--- config.mk ---
export PLATFORM = ihp-sg13g2
export DESIGN_NAME = fetch_stage
export DESIGN_NICKNAME = d
export VERILOG_FILES = /design/src/rtl/fetch_stage_pkg.sv /design/src/rtl/fetch_stage_pc_unit.sv /design/src/rtl/fetch_stage.sv
export SDC_FILE = /design/constraint.sdc
export NUM_CORES = 1
export LEC_CHECK = 0
export BUFFER_PORTS_ARGS = -buffer_cell sg13g2_buf_2
export CAP_MARGIN = 20
export CELL_PAD_IN_SITES_DETAIL_PLACEMENT = 1
export CELL_PAD_IN_SITES_GLOBAL_PLACEMENT = 2
export CORE_ASPECT_RATIO = 2
export CORE_UTILIZATION = 34
export DETAILED_ROUTE_END_ITERATION = 10
export PLACE_DENSITY_LB_ADDON = 0.2
export SLEW_MARGIN = 25
export SYNTH_ARGS = -nofsm -noshare
export SYNTH_HDL_FRONTEND = slang
export SYNTH_SLANG_ARGS = --single-unit
--- constraint.sdc ---
create_clock -name clk -period 3.7 [get_ports clk]
set_clock_uncertainty 0.2 [all_clocks]
set_input_delay 0.555 -clock clk [delete_from_list [all_inputs] [get_ports clk]]
set_output_delay 0.555 -clock clk [all_outputs]
set_load 0.02 [all_outputs]
--- src/rtl/fetch_stage_pkg.sv ---
// fetch_stage_pkg: ISA constants, fetch FSM state and PC-select encoding shared by the fetch stage
package fetch_stage_pkg;
  localparam logic [3:0] OP_NOP = 4'h0;
  localparam logic [15:0] NOP_WORD = {OP_NOP, 12'h000};
  localparam logic [15:0] DEF_IMM_OP_MASK = 16'h0000;
  localparam logic [15:0] DEF_INT_VECTOR = 16'h0002;
  typedef enum logic {RUN, INJECT} fetch_state_t;
  typedef enum logic [2:0] {PC_SEQ, PC_BRANCH, PC_RET, PC_VECTOR, PC_HOLD} pc_sel_t;
  function automatic logic takes_imm(input logic [15:0] mask, input logic [15:0] word);
    return mask[word[15:12]];
  endfunction
endpackage

--- src/rtl/fetch_stage_pc_unit.sv ---
// fetch_stage_pc_unit: program counter register with next-PC select (seq, branch, ret, vector, hold)
module fetch_stage_pc_unit
  import fetch_stage_pkg::*;
#(
  parameter int PC_W = 16,
  parameter logic [PC_W-1:0] RESET_PC = '0,
  parameter logic [PC_W-1:0] INT_VECTOR = PC_W'(DEF_INT_VECTOR)
) (
  input  logic            clk,
  input  logic            reset,
  input  pc_sel_t         sel,
  input  logic [PC_W-1:0] branch_target,
  input  logic [PC_W-1:0] ret_pc,
  output logic [PC_W-1:0] pc
);
  logic [PC_W-1:0] pc_nxt;
  always_comb
    pc_nxt = sel == PC_BRANCH ? branch_target :
             sel == PC_RET    ? ret_pc :
             sel == PC_VECTOR ? INT_VECTOR :
             sel == PC_HOLD   ? pc : pc + PC_W'(1);
  always_ff @(posedge clk) pc <= reset ? RESET_PC : pc_nxt;
endmodule

--- src/rtl/fetch_stage.sv ---
// fetch_stage: IF/ID producer with immediate-word tracking and boundary-only interrupt injection
module fetch_stage
  import fetch_stage_pkg::*;
#(
  parameter int PC_W = 16,
  parameter logic [PC_W-1:0] RESET_PC = '0,
  parameter logic [PC_W-1:0] INT_VECTOR = PC_W'(DEF_INT_VECTOR),
  parameter logic [15:0] IMM_OP_MASK = DEF_IMM_OP_MASK
) (
  input  logic            clk,
  input  logic            reset,
  input  logic            stall,
  input  logic            flush,
  input  logic            branch_taken,
  input  logic [PC_W-1:0] branch_target,
  input  logic            ret_load,
  input  logic [PC_W-1:0] ret_pc,
  input  logic            interrupt,
  output logic [PC_W-1:0] imem_addr,
  input  logic [15:0]     imem_data,
  output logic [15:0]     instr_out,
  output logic [PC_W-1:0] pc_next_out,
  output logic            imm_word_out,
  output logic            int_out,
  output logic            int_ack
);
  fetch_state_t state;
  pc_sel_t pc_sel;
  logic [PC_W-1:0] pc;
  logic imm_expect, int_pend, redirect, inject, hold, take;
  always_comb begin
    redirect = branch_taken | ret_load;
    inject = (state == RUN) & int_pend & ~imm_expect & ~stall & ~redirect;
    hold = ~redirect & stall & ~flush;
    take = ~redirect & ~stall & ~inject & ~flush;
    pc_sel = branch_taken ? PC_BRANCH : ret_load ? PC_RET : stall ? PC_HOLD :
             inject ? PC_VECTOR : PC_SEQ;
  end
  fetch_stage_pc_unit #(.PC_W(PC_W), .RESET_PC(RESET_PC), .INT_VECTOR(INT_VECTOR)) u_pc (
    .clk(clk),
    .reset(reset),
    .sel(pc_sel),
    .branch_target(branch_target),
    .ret_pc(ret_pc),
    .pc(pc)
  );
  assign imem_addr = pc;
  // An injected slot carries the unfetched pc as its resume address
  always_ff @(posedge clk)
    if (reset) begin
      state <= RUN;
      instr_out <= NOP_WORD;
      pc_next_out <= '0;
      imm_word_out <= 1'b0;
      int_out <= 1'b0;
      int_ack <= 1'b0;
      int_pend <= 1'b0;
      imm_expect <= 1'b0;
    end else begin
      state <= inject ? INJECT : RUN;
      int_ack <= inject;
      int_pend <= ~inject & (int_pend | interrupt);
      if (!hold) begin
        instr_out <= take ? imem_data : NOP_WORD;
        pc_next_out <= take ? pc + PC_W'(1) : inject ? pc : '0;
        imm_word_out <= take & imm_expect;
        int_out <= inject;
        imm_expect <= take & ~imm_expect & takes_imm(IMM_OP_MASK, imem_data);
      end
    end
endmodule

==> summary.txt <==
Status
  – Status: complete, no violations

Clock network
  – Postcts setup bufs: 0
  – Worst-path clk slew: 30 ps
  – CTS tree: built
  – Skew-Pair Late Insertion Delay: 180 ps
  – Hold_buf cts: 0
  – CTS root buf: buf_8
  – Num CTS Buffers: 9
  – Maximum clock insertion buffer count: 2
  – H-tree levels: 3
  – Cts repair resizes: 0
  – Sink Count: 51

Setup path
  – Arr. time, crit path: 1870 ps
  – Critical path type: flop to flop
  – CP Capture Type: flop
  – Max FO, Critical Path: 8
  – Worst EP required: 3570 ps
  – Critical Path Source Type: flop

Floorplan
  – I/O pin cnt: 106
  – Starting Density: 35.0%
  – Tap cells: 0
  – Die Area: 26,300 µm²
  – Die width: 124 µm
  – Rows: 46
  – DIE HEIGHT: 213 µm
  – Core ar.: 15,400 µm²

Cells and area
  – Final #Nets: 592
  – Design area: 6930 µm²
  – Fillcell total: 1,173
  – # diodes: 0
  – Syn-to-layout area delta: 29.0%
  – Reg area: 2500 µm²
  – Share of cells above drive strength 1: 21.7%
  – Multi-input gate area: 2550 µm²
  – Non-Filler Instances: 540

Pwr
  – Seq pwr share: 63.1%
  – Sw Share: 19.3%
  – Peak supply drop: 2.74 mV
  – Clk network pwr share: 26.3%
  – Pwr/cell area: 179 nW/µm²
  – Cell Int Power: 1.00 mW
  – Combinational share of power: 10.6%
  – Leak: 498 nW
  – Switching power: 0.240 mW

STA
  – Setup TNS: 0 ps
  – Worst slew margin: 78.1%
  – Setup Viol. Count Final: 0
  – Slew Viols, Final: 0
  – Final hold vios: 0
  – RSZ-0062 raised after global routing: no
  – Tightest Pin Transition: 550 ps
  – Setup WS post-layout: 1700 ps
  – Tmin final: 2000 ps
  – Max frequency: 0.500 GHz
  – Final worst-path cycle share: 54.1%
  – Number of max-fanout violations in the final report: 0

Logic synthesis
  – Most used flip-flop cell after synthesis: dfrbpq_1
  – Sequential-to-total area share from yosys stat: 46.5%
  – Synth area leader: dfrbpq_1
  – Synth Warn #: 1
  – Synth Register Bits: 51
  – Distinct cells, synth: 28
  – Syn Std Cell Area: 5370 µm²
  – Area share of the largest cell type after synthesis: 46.5%
  – Avg Cell Area, Syn: 14.6 µm²
  – Largest cells by area after synthesis: dfrbpq_1 47%, o21ai_1 10%, a21oi_1 7.4%, nor2_1 5.9%, a22oi_1 3.8%
  – Cells after synthesis: 367

Global routing
  – Total grt overflow: 0
  – Global-route wire length before repair: 24,100 µm
  – Initial antenna violation count: 0
  – Vias in the first global route: 3,344
  – Largest net degree at the start of global routing: 9
  – All-Layer GR Usage: 8.50%

Placement
  – Worst Setup Slack post-DPL: 1640 ps
  – IO buf count: 104
  – GPL Wtd Cong: 0.543
  – DP Area: 6690 µm²
  – Placed Cells: 526
  – Detail Placement HPWL: 13,300 µm

Route
  – Post-route ant nets: 0
  – Via count: 3,199
  – Mean routed wirelength per cell: 29.7 µm
  – DRT iter0 DRCs: 211
  – Drt pass-1 iters: 4
  – DRC Markers: 0
  – Final WL: 16,000 µm
  – Via-to-Cell Ratio: 5.92

Min path
  – Hold WC Path Type: flop to flop

Job
  – Max Cap Viol: 0
-- cell usage in the layout, fill, tap and decap left out --
master and instances:
a221oi_1 12, nor4_1 6, inv_1 15, tielo 1, inv_2 1, nand3b_1 1, dfrbpq_1 51, nand3_1 9
a21oi_1 44, nor3_1 16, nand4_1 4, and3_1 3, and4_1 1, buf_2 104, mux2_1 2, nand2_1 28
tiehi 51, or3_1 1, and2_1 9, buf_1 36, nor2b_1 3, nand2b_1 4, a21o_1 3, a22oi_1 19
nor2_1 44, buf_8 9, nor4_2 3, o21ai_1 60
-- registers in the layout (all words and copies together) (netlist names) --
register,cells
int_out,1
u_pc.pc,16
instr_out,16
int_pend,1
int_ack,1
pc_next_out,16
-- worst max-delay path: stages, from the launching register on --
cell      delay, ps
dfrbpq_1        280
nand3_1         400
buf_1           230
nor4_1          430
o21ai_1         130
a221oi_1        170
nor2_1           50
-- Yosys cell counts, types with 2 or more instances --
| master | instances |
|---|---|
| a22oi_1 | 19 |
| nor2b_1 | 3 |
| inv_1 | 10 |
| o21ai_1 | 60 |
| a221oi_1 | 12 |
| and2_1 | 9 |
| nand3_1 | 9 |
| mux2_1 | 2 |
| dfrbpq_1 | 51 |
| nand2b_1 | 4 |
| nor4_2 | 3 |
| buf_1 | 26 |
| buf_2 | 4 |
| nand2_1 | 28 |
| nor4_1 | 6 |
| and3_1 | 3 |
| nor2_1 | 44 |
| a21oi_1 | 44 |
| nor3_1 | 16 |
| a21o_1 | 3 |
| nand4_1 | 4 |
-- final timing paths --
| check | cells after the start | to | from | slack, ps |
|---|---|---|---|---|
| worst max-delay path | 6 | pc_next_out[10]$_SDFFE_PP0N_ | u_pc.pc[1]$_SDFFE_PP0P_ | 1700 |
| worst min-delay path | 2 | instr_out[9]$_SDFFE_PP0N_ | instr_out[9]$_SDFFE_PP0N_ | 110 |
| worst max register to register | 6 | pc_next_out[10]$_SDFFE_PP0N_ | u_pc.pc[1]$_SDFFE_PP0P_ | 1700 |
| worst min register to register | 2 | instr_out[9]$_SDFFE_PP0N_ | instr_out[9]$_SDFFE_PP0N_ | 110 |
-- power groups by stage --
| stage | clock network, mW | registers, mW | logic, mW |
|---|---|---|---|
| 2_1_floorplan | 0 | 0.797 | 0.0654 |
| 3_3_place_gp | 0 | 0.791 | 0.130 |
| 3_5_place_dp | 0 | 0.791 | 0.131 |
| 4_1_cts | 0.337 | 0.784 | 0.132 |
| 5_1_grt | 0.358 | 0.785 | 0.147 |
| 6_report | 0.326 | 0.784 | 0.132 |
-- layer usage --
metal | up-vias | track usage, % | wire [µm]
Metal4 | 0 | 0.449 | 563
Metal2 | 1476 | 23.0 | 8730
Metal3 | 70 | 12.1 | 6750
Metal1 | 1653 | - | -
Metal5 | - | 0 | 0
-- metrics by stage --
step	utilization (%)	power, mW	hold WS, ps
final	45.1	1.24	105
after global routing	45.1	1.29	126
after CTS	45.1	1.25	110
after detailed placement	43.5	0.923	100
after global placement	43.5	0.921	89.9
after floorplan	-	0.862	110
-- cells by family after synthesis --
| family | share of synthesized area [%] |
|---|---|
| mux | 0.676 |
| other cells | 0.270 |
| buf+inv | 5.78 |
| flops | 46.5 |
| simple gates | 21.4 |
| compound gates | 25.4 |
-- area by class of cell --
class                           count  share of cell area, %
Inverter                           11                  0.891
Tie cell                           52                   5.45
Timing Repair Buffer              140                   17.4
Clock buffer                        9                   3.06
Multi-Input combinational cell    272                   36.7
Clock inverter                      5                  0.393
Sequential cell                    51                   36.1
(Power assumes the default switching activity.)
